## src/rtl/mc_muldiv_unit_if.sv

```systemverilog
// Operand/result bundle between the core controller (master) and the
// iterative multiply/divide unit (slave).
interface mc_muldiv_unit_if #(
   parameter int WIDTH = 32
);
   logic             start;
   logic [1:0]       op;
   logic [WIDTH-1:0] a;
   logic [WIDTH-1:0] b;
   logic             busy;
   logic             done;
   logic [WIDTH-1:0] result_lo;
   logic [WIDTH-1:0] result_hi;
   logic             div_zero;

   modport master (
      output start, op, a, b,
      input  busy, done, result_lo, result_hi, div_zero
   );

   modport slave (
      input  start, op, a, b,
      output busy, done, result_lo, result_hi, div_zero
   );
endinterface

```

## src/rtl/mc_muldiv_unit.sv

```systemverilog
// Iterative radix-2 MUL/UMULL/SMULL unit with optional restoring UDIV.
// UDIV datapath is built only when MULDIV_UDIV_EN is defined.
module mc_muldiv_unit #(
   parameter int WIDTH = 32
) (
   input logic             clk,
   input logic             reset,
   mc_muldiv_unit_if.slave bus
);
   localparam int CNT_W = $clog2(WIDTH) + 1;

   // IDLE wait for start | CALC one step per cycle | FIX sign/results | DONE pulse
   typedef enum logic [1:0] {
      S_IDLE = 2'd0,
      S_CALC = 2'd1,
      S_FIX  = 2'd2,
      S_DONE = 2'd3
   } state_t;

   state_t r_state;
   state_t w_next;

   logic [CNT_W-1:0]   r_cnt;
   logic [1:0]         r_op;
   logic [WIDTH-1:0]   r_mcand;
   logic [WIDTH-1:0]   r_hi;
   logic [WIDTH-1:0]   r_lo;
   logic               r_neg;
   logic [WIDTH-1:0]   r_res_lo;
   logic [WIDTH-1:0]   r_res_hi;
   logic               r_div_zero;

   logic               w_accept;
   logic               w_skip;
   logic               w_last;
   logic               w_busy;
   logic               w_done;
   logic [WIDTH-1:0]   w_a_mag;
   logic [WIDTH-1:0]   w_b_mag;
   logic [WIDTH:0]     w_add;
   logic [WIDTH-1:0]   w_step_hi;
   logic [WIDTH-1:0]   w_step_lo;
   logic [2*WIDTH-1:0] w_prod;
   logic [2*WIDTH-1:0] w_prod_neg;
   logic [WIDTH-1:0]   w_fix_hi;
   logic [WIDTH-1:0]   w_fix_lo;
`ifdef MULDIV_UDIV_EN
   logic               r_dz;
   logic [WIDTH:0]     w_rem_sh;
   logic [WIDTH-1:0]   w_rem_diff;
   logic               w_ge;
`endif

   assign w_accept = bus.start && (r_state == S_IDLE || r_state == S_DONE);
   assign w_last   = (r_cnt == CNT_W'(WIDTH - 1));

`ifdef MULDIV_UDIV_EN
   assign w_skip = (bus.op == 2'b11) && (bus.b == '0);
`else
   assign w_skip = (bus.op == 2'b11);
`endif

   // SMULL runs on magnitudes; the most-negative value maps to 2^(WIDTH-1) unchanged
   assign w_a_mag = (bus.op == 2'b10 && bus.a[WIDTH-1]) ? -bus.a : bus.a;
   assign w_b_mag = (bus.op == 2'b10 && bus.b[WIDTH-1]) ? -bus.b : bus.b;

   always_ff @(posedge clk) begin
      if (reset) begin
         r_state <= S_IDLE;
      end else begin
         r_state <= w_next;
      end
   end

   always_comb begin
      w_next = r_state;
      case (r_state)
         S_IDLE, S_DONE: w_next = w_accept ? (w_skip ? S_FIX : S_CALC) : S_IDLE;
         S_CALC:         if (w_last) w_next = S_FIX;
         S_FIX:          w_next = S_DONE;
         default:        w_next = S_IDLE;
      endcase
   end

   always_comb begin
      w_busy = 1'b0;
      w_done = 1'b0;
      case (r_state)
         S_CALC, S_FIX: w_busy = 1'b1;
         S_DONE:        w_done = 1'b1;
         default:       ;
      endcase
   end

   assign w_add = {1'b0, r_hi} + (r_lo[0] ? {1'b0, r_mcand} : '0);

`ifdef MULDIV_UDIV_EN
   assign w_rem_sh   = {r_hi, r_lo[WIDTH-1]};
   assign w_ge       = (w_rem_sh >= {1'b0, r_mcand});
   assign w_rem_diff = w_rem_sh[WIDTH-1:0] - r_mcand;
`endif

   always_comb begin
      w_step_hi = w_add[WIDTH:1];
      w_step_lo = {w_add[0], r_lo[WIDTH-1:1]};
`ifdef MULDIV_UDIV_EN
      if (r_op == 2'b11) begin
         w_step_hi = w_ge ? w_rem_diff : w_rem_sh[WIDTH-1:0];
         w_step_lo = {r_lo[WIDTH-2:0], w_ge};
      end
`endif
   end

   assign w_prod     = {r_hi, r_lo};
   assign w_prod_neg = -w_prod;

   always_comb begin
      {w_fix_hi, w_fix_lo} = w_prod;
      case (r_op)
         2'b10: if (r_neg) {w_fix_hi, w_fix_lo} = w_prod_neg;
         2'b11: begin
`ifdef MULDIV_UDIV_EN
            if (r_dz) begin
               w_fix_lo = '1;
               w_fix_hi = r_lo;
            end
`else
            w_fix_lo = '0;
            w_fix_hi = '0;
`endif
         end
         default: ;
      endcase
   end

   always_ff @(posedge clk) begin
      if (reset) begin
         r_cnt      <= '0;
         r_op       <= '0;
         r_mcand    <= '0;
         r_hi       <= '0;
         r_lo       <= '0;
         r_neg      <= 1'b0;
         r_res_lo   <= '0;
         r_res_hi   <= '0;
         r_div_zero <= 1'b0;
`ifdef MULDIV_UDIV_EN
         r_dz       <= 1'b0;
`endif
      end else begin
         if (w_accept) begin
            r_op       <= bus.op;
            r_cnt      <= '0;
            r_hi       <= '0;
            r_div_zero <= 1'b0;
            r_neg      <= (bus.op == 2'b10) && (bus.a[WIDTH-1] ^ bus.b[WIDTH-1]);
`ifdef MULDIV_UDIV_EN
            r_dz       <= (bus.b == '0);
            r_lo       <= (bus.op == 2'b11) ? bus.a : w_b_mag;
            r_mcand    <= (bus.op == 2'b11) ? bus.b : w_a_mag;
`else
            r_lo       <= w_b_mag;
            r_mcand    <= w_a_mag;
`endif
         end else if (r_state == S_CALC) begin
            r_cnt <= r_cnt + CNT_W'(1);
            r_hi  <= w_step_hi;
            r_lo  <= w_step_lo;
         end
         if (r_state == S_FIX) begin
            r_res_lo   <= w_fix_lo;
            r_res_hi   <= w_fix_hi;
`ifdef MULDIV_UDIV_EN
            r_div_zero <= (r_op == 2'b11) && r_dz;
`else
            r_div_zero <= 1'b0;
`endif
         end
      end
   end

   assign bus.busy      = w_busy;
   assign bus.done      = w_done;
   assign bus.result_lo = r_res_lo;
   assign bus.result_hi = r_res_hi;
   assign bus.div_zero  = r_div_zero;
endmodule

```

## src/flat_wrapper.sv

```systemverilog
// flat-port wrapper written by rule: the top's interface ports become plain ports
module mc_muldiv_unit_flat 
#(
   parameter int WIDTH = 32
)
  (clk, reset, bus_start, bus_op, bus_a, bus_b, bus_busy, bus_done, bus_result_lo, bus_result_hi, bus_div_zero);
  mc_muldiv_unit_if #(.WIDTH(WIDTH)) bus_i ();
  input logic clk;
  input logic reset;
  input wire logic [$bits(bus_i.start)-1:0] bus_start;
  input wire logic [$bits(bus_i.op)-1:0] bus_op;
  input wire logic [$bits(bus_i.a)-1:0] bus_a;
  input wire logic [$bits(bus_i.b)-1:0] bus_b;
  output wire logic [$bits(bus_i.busy)-1:0] bus_busy;
  output wire logic [$bits(bus_i.done)-1:0] bus_done;
  output wire logic [$bits(bus_i.result_lo)-1:0] bus_result_lo;
  output wire logic [$bits(bus_i.result_hi)-1:0] bus_result_hi;
  output wire logic [$bits(bus_i.div_zero)-1:0] bus_div_zero;
  assign bus_i.start = bus_start;
  assign bus_i.op = bus_op;
  assign bus_i.a = bus_a;
  assign bus_i.b = bus_b;
  assign bus_busy = bus_i.busy;
  assign bus_done = bus_i.done;
  assign bus_result_lo = bus_i.result_lo;
  assign bus_result_hi = bus_i.result_hi;
  assign bus_div_zero = bus_i.div_zero;
  mc_muldiv_unit #(.WIDTH(WIDTH)) u_core (.clk(clk), .reset(reset), .bus(bus_i));
endmodule
```

## config.mk

```make
export PLATFORM = ihp-sg13g2
export DESIGN_NAME = mc_muldiv_unit_flat
export DESIGN_NICKNAME = d
export VERILOG_FILES = /design/src/rtl/mc_muldiv_unit_if.sv /design/src/rtl/mc_muldiv_unit.sv /design/src/flat_wrapper.sv
export SDC_FILE = /design/constraint.sdc
export NUM_CORES = 1
export LEC_CHECK = 0
export BUFFER_PORTS_ARGS = -buffer_cell sg13g2_buf_2
export CAP_MARGIN = 20
export CELL_PAD_IN_SITES_DETAIL_PLACEMENT = 1
export CELL_PAD_IN_SITES_GLOBAL_PLACEMENT = 2
export CORE_MARGIN = 20
export CORE_UTILIZATION = 38
export DETAILED_ROUTE_END_ITERATION = 6
export PLACE_DENSITY = 0.88
export SKIP_LAST_GASP = 1
export SLEW_MARGIN = 10
export SYNTH_ARGS = -nofsm -noshare
export SYNTH_HDL_FRONTEND = slang
export SYNTH_SLANG_ARGS = --single-unit
```

## constraint.sdc

```tcl
create_clock -name clk -period 2.3 [get_ports clk]
set_clock_uncertainty 0.05 [all_clocks]
set_input_delay 0 -clock clk [delete_from_list [all_inputs] [get_ports clk]]
set_output_delay 0 -clock clk [all_outputs]
set_load 0.01 [all_outputs]
```

[After elaboration in Yosys (flattened, before gate mapping)]
Index checks and enable logic that the tools add are counted.
Operators by class
  bitwise gates (word level): 1
  equal/unequal tests: 9
  $add $sub $neg: 5
  reduce and logical (&&, ||, !) cells: 10
  muxes and demuxes: 15
Operators with widths (count)
  two-way mux 32 bit: 7
  one-hot mux 32 bit (2 select lines): 2
  negator 32 bit: 2
  negator 64 bit: 1
  adder 32 x 33 -> 33 bit: 1
  equality test 2 bit, second input constant: 6
  adder 6 x 1 -> 6 bit, second input constant: 1
  equality test 6 x 5 -> 1 bit, second input constant: 1
  two-way mux 2 bit: 3
  one-hot mux 2 bit (3 select lines): 1
  OR reduction 2 bit: 3
  logical AND 1 bit: 4
  equality test 2 x 1 -> 1 bit, second input constant: 1
  zero test 2 bit: 1
  two-way mux 1 bit: 2
  != test 2 x 1 -> 1 bit, second input constant: 1
  nonzero test 2 bit: 1
  logical OR 1 bit: 1
  bitwise XOR 1 bit: 1
Storage, ports and cells
  input bits: 69
  word-level logic and storage cells: 49
  output and inout bits: 67
  bits in registers: 171

[Depth between registers and ports, before layout]
Gate-level depths: netlist of run 1.
  depth after elaboration: 5
  depth in mapped cells: 17
  mapped depth without buffers: 11

[Worst setup path after synthesis of run 1]
Ideal clock, no wire load.
  kind: register to register
  start point: register u_core.r_lo[0]
  end point: register u_core.r_hi[27]
  clock period less this slack: 2123 ps
  library setup time: 139 ps
  required time: 2111 ps
  data arrival time: 1935 ps
  stages on the path, launching flop included: 18
  buffers on the path: 6
  setup slack: 177 ps
  cell sequence: dfrbpq_1 buf_2 and2_1 buf_1 a22oi_1 buf_1 a221oi_1 buf_1 nor4_2 nor2_1 a221oi_1 buf_2 o21ai_1 buf_2 o21ai_1 and3_1 mux2_1 nor4_1
On the way
  cells in the longest elaborated chain, start to end: 2
Ends and longest elaborated chain
  from (decl): RTL line mc_muldiv_unit.sv:27  | logic [WIDTH-1:0] r_lo;
  from (signal assigned): RTL line mc_muldiv_unit.sv:162  | r_lo <= w_b_mag;
  from (signal assigned): RTL line mc_muldiv_unit.sv:168  | r_lo <= w_step_lo;
  two-way mux 32 bit: RTL line mc_muldiv_unit.sv:95  | assign w_add = {1'b0, r_hi} + (r_lo[0] ? {1'b0, r_mcand} : '0);
  adder 32 x 33 -> 33 bit: RTL line mc_muldiv_unit.sv:95
  to (signal assigned): RTL line mc_muldiv_unit.sv:167  | r_hi <= w_step_hi;
  to (decl): RTL line mc_muldiv_unit.sv:26  | logic [WIDTH-1:0] r_hi;
No other way between the ends.
A chain may end at the register's enable or synchronous reset.

[Final worst setup path of run 1]
  start point: input bus_b[7]
  end point: register u_core.r_lo[21]
On the way
  cells in the longest elaborated chain, start to end: 3
Ends and longest elaborated chain
  from (decl): RTL line flat_wrapper.sv:13  | input wire logic [$bits(bus_i.b)-1:0] bus_b;
  negator 32 bit: RTL line mc_muldiv_unit.sv:65  | assign w_b_mag = (bus.op == 2'b10 && bus.b[WIDTH-1]) ? -bus.b : bus.b;
  two-way mux 32 bit: RTL line mc_muldiv_unit.sv:65
  two-way mux 32 bit: RTL line mc_muldiv_unit.sv:151  | if (w_accept) begin
No other way between the ends.

==> flow_summary_export.csv, run 1 <==
group,metric,value,unit
status,status,"finished, violations left",
status,violations,"max-fanout violations",
worst_setup_path,crit_type,"in2reg",
worst_hold_path,whs_path_depth,7,
die,coreArea,59500,um2
die,fp.dieArea,81900,um2
global_routing,antenna_found_initial,0,
clock_tree,clockRootBuffer,"buf_8",
worst_hold_path,min_path_type,"in2reg",
die,initial_core_util,38.7,%
worst_setup_path,cp_max_fo,4,
sta,fin_ws,0.0775,ns
detailed_routing,wire_per_inst,27.3,um
worst_setup_path,cp_slowest_stage_delay,0.38,ns
power_and_ir_drop,peakVddDrop,0.0213,V
worst_setup_path,slowest_stage,"dlygate4sd3_1",
placement,numPortBuffers,134,
worst_setup_path,cpMostUsedCell,"dlygate4sd3_1",
cells_and_area,post-route-util,48.6,%
sta,setup_tns,0,ns
clock_tree,cts_tree,"built",
placement,place_ws,0.0115,ns
cells_and_area,seq_area,8380,um2
yosys,yosys.area.top_type,"dfrbpq_1",
die,taps,0,
die,die_w,286,um
yosys,netlist_area,23000,um2
sta,fmaxAchievable,450,MHz
sta,drv_slew,0,
clock_tree,cts_max_level,5,
cells_and_area,num_antenna_cells,0,
placement,hpwl,46900,um
worst_setup_path,cp.required,2.52,ns
worst_setup_path,cp.arrival,2.44,ns
clock_tree,cts_buffers,49,
detailed_routing,drt_wl_total,61100,um
yosys,netlist.area_leader.share,36.4,%
cells_and_area,area_growth,25.5,%
yosys,synth-seq-cells,171,
detailed_routing,vias_per_cell,5.81,
die,die_y,286,um
sta,hold_ws,0.0412,ns
detailed_routing,dr.pass1.iters,5,
global_routing,grt_pass1_vias,13700,
global_routing,grtUsageTotal,9.66,%
cells_and_area,multi_input_area,12600,um2
detailed_routing,drc,0,
yosys,yosysWarnings,1,
yosys,ys_seq_area_share,36.4,%
worst_setup_path,start_kind,"input pin",
worst_hold_path,hold_end,"u_core.r_lo[4]",
sta,worst_pin_slew,0.483,ns
yosys,syn_inst,1763,
sta,rsz0062_at_grt,"true",
clock_tree,clk_path_buf_depth,3,
detailed_routing,vias,13000,
sta,drv_fanout,1,
detailed_routing,drt_iter0_drc,574,
cells_and_area,layout.nets,2293,
clock_tree,clkSlewWorstSetupHoldPaths,0.03,ns
worst_hold_path,worstHoldStart,"bus_b[3]",
yosys,syn_avg_cell_area,13.1,um2
cells_and_area,num-fill-cells,4347,
global_routing,grt_pass1_wl,93100,um
sta,min_period,2.22,ns
placement,routabilityCongestion,0.521,
cells_and_area,layout-drive-gt1-share,10.4,%
clock_tree,clkSinkCount,171,
sta,max_slew_margin,80.7,%
global_routing,grt_max_degree,17,
worst_setup_path,crit-reg2reg-launch,"u_core.r_lo[0]",
sta,setup_viol,0,
die,fp-row-count,64,
global_routing,globalRouteOverflowTotal,0,
die,pin_count,136,
worst_setup_path,r2r_end,"u_core.r_hi[27]",
yosys,ys_types,33,
flow_run,max_cap_viol_count,0,
power_and_ir_drop,power_leakage,1830,nW
worst_setup_path,end_kind,"register",
power_and_ir_drop,p_total,9.40,mW
yosys,ys_top_cells_by_area,"dfrbpq_1 36%, nand2_1 7.2%, o21ai_1 7.1%, nor2_1 6.8%, xnor2_1 6.7%",
worst_setup_path,path_cells,"dlygate4sd3_1 -> buf_2 -> nor2_1 -> and4_1 -> nand4_1 -> nand3b_1 -> nor3_1 -> nor2_1 -> xnor2_1 -> dlygate4sd3_1 -> a21oi_1 -> dlygate4sd3_1",
worst_setup_path,r2r_slack,0.11,ns
detailed_routing,ant_nets,0,
worst_setup_path,rr_worst_depth,17,
sta,fin_crit_sh,96.6,%
sta,hold_viol_final,0,
clock_tree,clock_latency,0.39,ns
power_and_ir_drop,powerDensity,325,nW/um2
yosys,synthFlopType,"dfrbpq_1",
==> report_power, final <==
group	internal, mW	switching (mW)
registers	4.33	0.213
clock network	2.08	1.07
logic	0.698	1.00
==> layout by cell type, fill, tap and decap left out, types with 6 or more instances in the layout <==
| master | instances |
|---|---|
| a221oi_1 | 16 |
| buf_1 | 203 |
| buf_16 | 16 |
| a22oi_1 | 56 |
| and3_1 | 6 |
| or4_1 | 7 |
| tiehi | 171 |
| buf_8 | 38 |
| a21oi_1 | 125 |
| xor2_1 | 71 |
| nand3b_1 | 8 |
| or2_1 | 26 |
| a21o_1 | 14 |
| nand4_1 | 23 |
| nor4_1 | 15 |
| nor2b_1 | 17 |
| or3_1 | 9 |
| and2_1 | 26 |
| o21ai_1 | 180 |
| nor4_2 | 6 |
| buf_2 | 153 |
| nand2b_1 | 15 |
| nand2_1 | 226 |
| inv_1 | 69 |
| mux2_1 | 10 |
| nor3_1 | 69 |
| nand3_1 | 36 |
| dlygate4sd3_1 | 105 |
| nor2_1 | 217 |
| dfrbpq_1 | 170 |
| xnor2_1 | 106 |
==> per-layer routing <==
metal | wire [um] | track usage [%] | share of wire (%)
Metal2 | 30900 | 22.2 | 51
Metal3 | 29000 | 16.8 | 47
Metal4 | 1200 | 0.106 | 2.0
Metal5 | 15 | 0 | 0.025
==> kinds of logic (layout without fill, tap and decap cells) <==
| family | after synthesis | count (layout) | synth area share [%] |
|---|---|---|---|
| AND/OR/NAND/NOR | 719 | 719 | 26.1 |
| AO/OA/AOI/OAI | 395 | 395 | 16.6 |
| buffers and inverters | 289 | 589 | 8.96 |
| XOR/XNOR | 177 | 177 | 11.2 |
| flip-flops | 171 | 171 | 36.4 |
| multiplexers | 10 | 10 | 0.788 |
| other | 2 | 172 | 0.0630 |
==> critical path: cells and delay by family <==
family	cells	cell delay (ns)
buf+inv	4	1.21
compound gates	1	0.08
xor+xnor	1	0.10
simple gates	6	1.06
==> state kept, by name, summed over array words and instances, names as in the netlist <==
name,cells
u_core.r_cnt,6
u_core.r_state,2
u_core.r_neg,1
u_core.r_lo,32
u_core.r_mcand,32
u_core.r_hi,32
u_core.bus.result_hi,32
u_core.r_op,2
u_core.bus.result_lo,32
==> synth_stat cells, drive strengths merged, types with 36 or more instances <==
cell type / n
dfrbpq: 171
nor2: 218
a22oi: 56
a21oi: 129
nor3: 73
inv: 59
nand2: 229
xnor2: 106
buf: 230
nand3: 36
o21ai: 180
xor2: 71
==> worst max path at each step <==
stage / to / slack [ns] / cells after the start / from
CTS: u_core.bus.result_hi[31] / 0.01 / 12 / u_core.r_lo[0]
finish: u_core.r_lo[21] / 0.08 / 12 / bus_b[7]
detailed placement: u_core.r_mcand[30] / 0.01 / 12 / bus_a[0]
global placement: u_core.r_mcand[30] / 0.06 / 12 / bus_a[0]
floorplan: u_core.r_hi[27] / 0.18 / 17 / u_core.r_lo[0]
global route: u_core.bus.result_hi[31] / -0.05 / 12 / u_core.r_hi[0]
==> metrics by stage <==
stage	instances	area [um2]
after floorplan	1933	24300
after global placement	2053	25400
after detailed placement	2053	25400
after CTS	2218	28700
after global routing	2233	28900
final	2233	28900
==> repair_timing <==
item                                   CTS  global route
hold buffers                           105             0
setup buffers                            0            15
gates resized for setup                  0            26
setup endpoints to repair                0            53
endpoints found under the hold margin   69             0
==> area by class of cell <==
type	instances	area share, %
tie cells	172	4.32
clock inverters	11	0.207
flip-flops and latches	171	29.0
clock buffers	49	5.20
repair buffers	470	16.4
multi-input cells	1301	43.7
inverters	59	1.12
(Power assumes the default switching activity.)
==> run 2: changes to the inputs <==
--- a/config.mk
+++ b/config.mk
@@ -5,6 +5,7 @@
 export SDC_FILE = /design/constraint.sdc
 export NUM_CORES = 1
 export LEC_CHECK = 0
+export ABC_AREA = 1
 export BUFFER_PORTS_ARGS = -buffer_cell sg13g2_buf_2
 export CAP_MARGIN = 20
 export CELL_PAD_IN_SITES_DETAIL_PLACEMENT = 1
==> flow_summary_export.csv, run 2 <==
group,metric,value,unit
status,status,"finished, violations left",
status,violations,"max-fanout violations, negative setup slack",
die,pin_count,136,
power_and_ir_drop,p_comb_share,28.9,%
worst_setup_path,path_depth,35,
yosys,synthFlopType,"dfrbpq_1",
power_and_ir_drop,p_total,11.6,mW
placement,routabilityCongestion,0.508,
sta,rsz0062_at_grt,"true",
detailed_routing,vias_per_cell,5.75,
cells_and_area,area_growth,43.3,%
worst_setup_path,cp_top_family,"simple AND/OR/NAND/NOR gates",
cells_and_area,finalNonFillerCells,2399,
cells_and_area,num-fill-cells,3931,
worst_hold_path,min_path_type,"in2reg",
worst_setup_path,rr_worst_depth,35,
flow_run,max_cap_viol_count,0,
worst_setup_path,crit_type,"reg2reg",
placement,dp.cells,2093,
worst_setup_path,crit-reg2reg-launch,"u_core.r_lo[0]",
worst_setup_path,crit_start,"u_core.r_lo[0]",
die,fp.dieArea,74000,um2
placement,numPortBuffers,134,
yosys,syn_inst,1534,
detailed_routing,wire_per_inst,28.4,um
clock_tree,clock_latency,0.38,ns
sta,drv_fanout,1,
detailed_routing,dr.pass1.iters,5,
worst_setup_path,r2r_end,"u_core.bus.result_hi[20]",
die,fp-row-count,60,
sta,fin_ws,-1.41,ns
placement,placed_cell_area,24700,um2
worst_setup_path,end_kind,"register",
die,die_y,272,um
power_and_ir_drop,seq_power_share,43.4,%
yosys,ys_top_cells_by_area,"dfrbpq_1 41%, a21oi_1 9.3%, nand2_1 8.9%, o21ai_1 8.6%, xnor2_1 5.7%",
cells_and_area,finish.instance_area,29300,um2
yosys,netlist_area,20400,um2
detailed_routing,drc,0,
clock_tree,cts_buffers,49,
detailed_routing,drt_wl_total,68200,um
clock_tree,clockRootBuffer,"buf_8",
power_and_ir_drop,clkPwrFrac,27.7,%
cells_and_area,num_antenna_cells,0,
yosys,syn_avg_cell_area,13.3,um2
power_and_ir_drop,p_int,8.06,mW
global_routing,grtUsageTotal,12.0,%
clock_tree,cts_tree,"built",
power_and_ir_drop,power_leakage,1330,nW
placement,hpwl,42800,um
cells_and_area,final_cell_mix,"475 x buf_1, 232 x nand2_1, 193 x o21ai_1",
power_and_ir_drop,swShare,30.5,%
yosys,ys_types,37,
detailed_routing,vias,13800,
die,coreArea,52500,um2
cells_and_area,final_common_cell,"buf_1",
sta,max_slew_margin,84.0,%
clock_tree,clk_path_buf_depth,3,
global_routing,grt_pass1_wl,103000,um
worst_setup_path,cp_max_fo,4,
cells_and_area,layout-drive-gt1-share,14.3,%
clock_tree,cts_max_level,5,
global_routing,globalRouteOverflowTotal,0,
yosys,yosysWarnings,1,
sta,worst_pin_slew,0.401,ns
sta,hold_viol_final,0,
worst_setup_path,slowest_stage,"dfrbpq_2",
global_routing,grt_pass1_vias,14200,
worst_setup_path,start_kind,"register",
worst_setup_path,r2r_slack,-1.41,ns
sta,min_period,3.71,ns
power_and_ir_drop,power_switching,3.55,mW
detailed_routing,ant_nets,0,
yosys,synth_most_common_cell,"nand2_1",
sta,fin_crit_sh,161,%
yosys,ys_seq_area_share,41.0,%
worst_hold_path,worstHoldStart,"bus_b[1]",
clock_tree,clkSinkCount,171,
sta,fmaxAchievable,269,MHz
sta,drv_slew,0,
worst_setup_path,cp.required,2.50,ns
clock_tree,clkSlewWorstSetupHoldPaths,0.03,ns
detailed_routing,drt_iter0_drc,691,
yosys,synth_common_cells,"252 x nand2_1, 210 x a21oi_1, 193 x o21ai_1",
die,initial_core_util,39.0,%
global_routing,grt_max_degree,17,
yosys,yosys.area.top_type,"dfrbpq_1",
cells_and_area,post-route-util,55.8,%
yosys,synth-seq-cells,171,
worst_setup_path,cp_slowest_stage_delay,0.23,ns
worst_setup_path,path_buf_inv,7,
cells_and_area,layout.nets,2459,
yosys,netlist.area_leader.share,41.0,%
die,die_w,272,um
worst_setup_path,cp.arrival,3.91,ns
worst_setup_path,endpoint,"u_core.bus.result_hi[20]",
worst_setup_path,cpMostUsedCell,"nor2_2",
global_routing,antenna_found_initial,0,
sta,setup_viol,78,
power_and_ir_drop,peakVddDrop,0.0136,V
die,taps,0,
power_and_ir_drop,powerDensity,396,nW/um2
run 2: cell count changes in the layout (fill, tap and decap cells not counted), sizes merged, moves of 24 or more:
cell and delta:
xnor2 -26, or2 -24, nor2 -90, buf +282, dlygate4sd3 -29, a21oi +82
nand2 +33, inv +90, xor2 -40, nand2b +27, a22oi -54
run 2: timing repair:
item                                    4_1_cts  5_1_grt
hold endpoints to repair                     83        0
hold buffers                                 82        0
endpoints found under the setup margin       61       95
resized for setup                            29       87
setup buffers                               204       90
pin swaps                                    21      101
run 2: worst min-delay path by stage:
stage | endpoint | slack (ns) | cells after the start
2_1_floorplan | u_core.r_mcand[31] | 0.06 | 2
3_3_place_gp | u_core.r_state[1] | 0.15 | 3
3_5_place_dp | u_core.bus.result_hi[17] | 0.17 | 2
4_1_cts | u_core.r_lo[3] | 0.02 | 6
5_1_grt | u_core.r_lo[1] | 0.04 | 5
6_report | u_core.r_lo[1] | 0.06 | 5
run 2: layout make-up:
class / count / area [um2] / area share [%]
tie cells: 172 / 1250 / 4.26
flip-flops and latches: 171 / 8380 / 28.6
clock buffers: 49 / 1500 / 5.13
multi-input cells: 1124 / 10800 / 36.8
clock inverters: 11 / 59.9 / 0.204
inverters: 149 / 865 / 2.95
repair buffers: 723 / 6450 / 22.0
run 2: worst min-delay path: cells and delay by family:
family	cells	cell delay [ns]
buffers and inverters	2	0.15
AO/OA/AOI/OAI	2	0.18
XOR/XNOR	1	0.10
run 2: logic make-up (layout without fill, tap and decap cells):
kind of cell / Yosys count / after routing / share of synthesized area [%]
compound gates: 436 / 436 / 19.9
xor+xnor: 111 / 111 / 7.88
buf+inv: 237 / 932 / 8.00
flops: 171 / 171 / 41.0
other cells: 2 / 172 / 0.0710
simple gates: 577 / 577 / 23.1
run 2: power by group through the flow:
| stage | clock network, mW | logic, mW | registers [mW] |
|---|---|---|---|
| after detailed placement | 0 | 2.65 | 5.04 |
| after global routing | 3.37 | 3.74 | 5.08 |
| after global placement | 0 | 2.56 | 5.03 |
| after floorplan | 0 | 1.71 | 4.96 |
| after CTS | 3.17 | 3.12 | 5.01 |
| final | 3.22 | 3.35 | 5.04 |
run 2: metrics by stage:
stage	TNS (ns)	worst slack, ns	hold slack, ns
floorplan	-11.09	-0.539	0.0588
finish	-61.56	-1.41	0.0609
global placement	-26.42	-0.712	0.152
detailed placement	-33.64	-0.830	0.171
global route	-81.16	-1.67	0.0406
CTS	-35.12	-0.766	0.0183
run 2: routing by layer:
metal / wire [um] / global-route usage [%]
Metal2: 37400 / 32.2
Metal3: 25600 / 15.8
Metal4: 5090 / 1.69
Metal5: 28 / 0
==> run 3: changes to the inputs <==
--- a/config.mk
+++ b/config.mk
@@ -14,7 +14,7 @@
 export CORE_UTILIZATION = 38
 export DETAILED_ROUTE_END_ITERATION = 6
 export PLACE_DENSITY = 0.88
-export SKIP_LAST_GASP = 1
+export REMOVE_ABC_BUFFERS = 1
 export SLEW_MARGIN = 10
 export SYNTH_ARGS = -nofsm -noshare
 export SYNTH_HDL_FRONTEND = slang
==> flow_summary_export.csv, run 3 (synthesis gave the netlist of run 2 again) <==
group,metric,value,unit
die,die_w,272,um
sta,hold_ws,0.0784,ns
sta,fmaxAchievable,263,MHz
clock_tree,cts_buffers,49,
global_routing,grt_max_degree,17,
worst_setup_path,cp_max_fo,3,
worst_setup_path,r2r_slack,-1.50,ns
worst_setup_path,cp.required,2.49,ns
worst_setup_path,start_kind,"register",
placement,routabilityCongestion,0.495,
placement,numPortBuffers,134,
status,status,"finished, violations left",
worst_setup_path,slowest_stage,"dfrbpq_2",
die,pin_count,136,
cells_and_area,layout.nets,2531,
sta,worst_pin_slew,0.420,ns
die,die_y,272,um
worst_hold_path,min_path_type,"in2reg",
detailed_routing,vias_per_cell,5.95,
global_routing,grt_pass1_vias,14900,
clock_tree,clkSinkCount,171,
cells_and_area,final_cell_mix,"533 x buf_1, 228 x nand2_1, 193 x o21ai_1",
clock_tree,clock_latency,0.38,ns
cells_and_area,finalNonFillerCells,2471,
cells_and_area,final_common_cell,"buf_1",
global_routing,antenna_found_initial,0,
sta,setup_tns,-63.28,ns
worst_setup_path,end_kind,"register",
sta,fin_ws,-1.50,ns
sta,drv_fanout,1,
die,initial_core_util,39.0,%
detailed_routing,ant_nets,0,
flow_run,max_cap_viol_count,0,
worst_setup_path,r2r_end,"u_core.bus.result_hi[28]",
worst_setup_path,crit_type,"reg2reg",
power_and_ir_drop,swShare,31.3,%
detailed_routing,vias,14700,
power_and_ir_drop,p_int,8.05,mW
sta,min_period,3.80,ns
sta,drv_slew,0,
status,violations,"max-fanout violations, negative setup slack",
worst_hold_path,worstHoldStart,"bus_b[3]",
placement,dp.cells,2091,
sta,setup_viol,79,
power_and_ir_drop,peakVddDrop,0.0104,V
cells_and_area,area_growth,46.4,%
power_and_ir_drop,p_total,11.7,mW
clock_tree,clkSlewWorstSetupHoldPaths,0.04,ns
cells_and_area,num_antenna_cells,0,
sta,hold_viol_final,0,
clock_tree,cts_tree,"built",
detailed_routing,wire_per_inst,30.5,um
detailed_routing,drc,0,
die,fp-row-count,60,
die,coreArea,52500,um2
worst_setup_path,cp_slowest_stage_delay,0.24,ns
worst_hold_path,whs_path_depth,6,
worst_setup_path,cpMostUsedCell,"nor2_2",
die,fp.dieArea,74000,um2
clock_tree,clockRootBuffer,"buf_8",
worst_setup_path,crit-reg2reg-launch,"u_core.r_lo[0]",
worst_setup_path,cp.arrival,3.99,ns
detailed_routing,drt_wl_total,75400,um
detailed_routing,dr.pass1.iters,5,
sta,max_slew_margin,83.2,%
worst_setup_path,rr_worst_depth,35,
power_and_ir_drop,clkPwrFrac,27.7,%
sta,fin_crit_sh,165,%
global_routing,globalRouteOverflowTotal,0,
power_and_ir_drop,power_switching,3.67,mW
power_and_ir_drop,p_comb_share,29.2,%
cells_and_area,layout-drive-gt1-share,15.4,%
clock_tree,cts_max_level,5,
global_routing,grtUsageTotal,13.0,%
power_and_ir_drop,power_leakage,1290,nW
power_and_ir_drop,seq_power_share,43.1,%
detailed_routing,drt_iter0_drc,1086,
power_and_ir_drop,powerDensity,392,nW/um2
placement,hpwl,42100,um
sta,rsz0062_at_grt,"true",
die,taps,0,
clock_tree,clk_path_buf_depth,3,
worst_hold_path,hold_end,"u_core.r_lo[3]",
global_routing,grt_pass1_wl,110000,um
## run 3: timing repair
item | CTS | global route
setup buffers | 318 | 129
hold buffers | 74 | 2
resized for setup | 61 | 113
pin swaps | 31 | 107
setup endpoints to repair | 66 | 98
hold endpoints to repair | 80 | 2
## run 3: worst max path at each step
| stage | slack [ns] | to | from | cells after the start |
|---|---|---|---|---|
| global placement | -0.73 | u_core.bus.result_hi[27] | u_core.r_lo[0] | 33 |
| CTS | -0.79 | u_core.bus.result_hi[30] | u_core.r_lo[0] | 35 |
| global route | -1.72 | u_core.bus.result_hi[28] | u_core.r_lo[0] | 35 |
| floorplan | -0.99 | u_core.r_cnt[5] | u_core.r_state[0] | 7 |
| detailed placement | -0.84 | u_core.bus.result_hi[27] | u_core.r_lo[0] | 33 |
| finish | -1.50 | u_core.bus.result_hi[28] | u_core.r_lo[0] | 35 |
## run 3: layout make-up
type                    instances  area (um2)
flip-flops and latches        171        8380
inverters                     149         875
tie cells                     172        1250
repair buffers                795        7010
clock inverters                11        59.9
clock buffers                  49        1500
fillers                      3913       22500
multi-input cells            1124       10900
## run 3: through the flow
| step | instance area (um2) | worst slack (ns) | util [%] |
|---|---|---|---|
| 5_1_grt | 29900 | -1.72 | 57.1 |
| 3_3_place_gp | 24600 | -0.725 | 47.0 |
| 6_report | 29900 | -1.50 | 57.1 |
| 2_1_floorplan | 20900 | -0.987 | - |
| 3_5_place_dp | 24600 | -0.840 | 47.0 |
| 4_1_cts | 30000 | -0.790 | 57.1 |
## run 3: critical path: cells and delay by family (launching register included)
| kind | cells | cell delay (ns) |
|---|---|---|
| buffers and inverters | 6 | 0.55 |
| DFF | 1 | 0.24 |
| AOI/OAI and AO/OA | 1 | 0.09 |
| and+or+nand+nor | 28 | 2.73 |
## run 3: power by group through the flow
stage,Combinational [mW],Clock [mW],Sequential [mW]
3_5_place_dp,2.63,0,5.03
6_report,3.43,3.25,5.05
2_1_floorplan,1.55,0,4.99
4_1_cts,3.16,3.20,5.00
3_3_place_gp,2.55,0,5.02
5_1_grt,3.72,3.40,5.09
## run 3: metal layers
| metal | global-route usage [%] | vias up | routed length, um |
|---|---|---|---|
| Metal4 | 3.41 | 6 | 8360 |
| Metal1 | - | 6866 | - |
| Metal2 | 34.4 | 6975 | 40100 |
| Metal5 | 0 | - | 60 |
| Metal3 | 16.3 | 846 | 26900 |
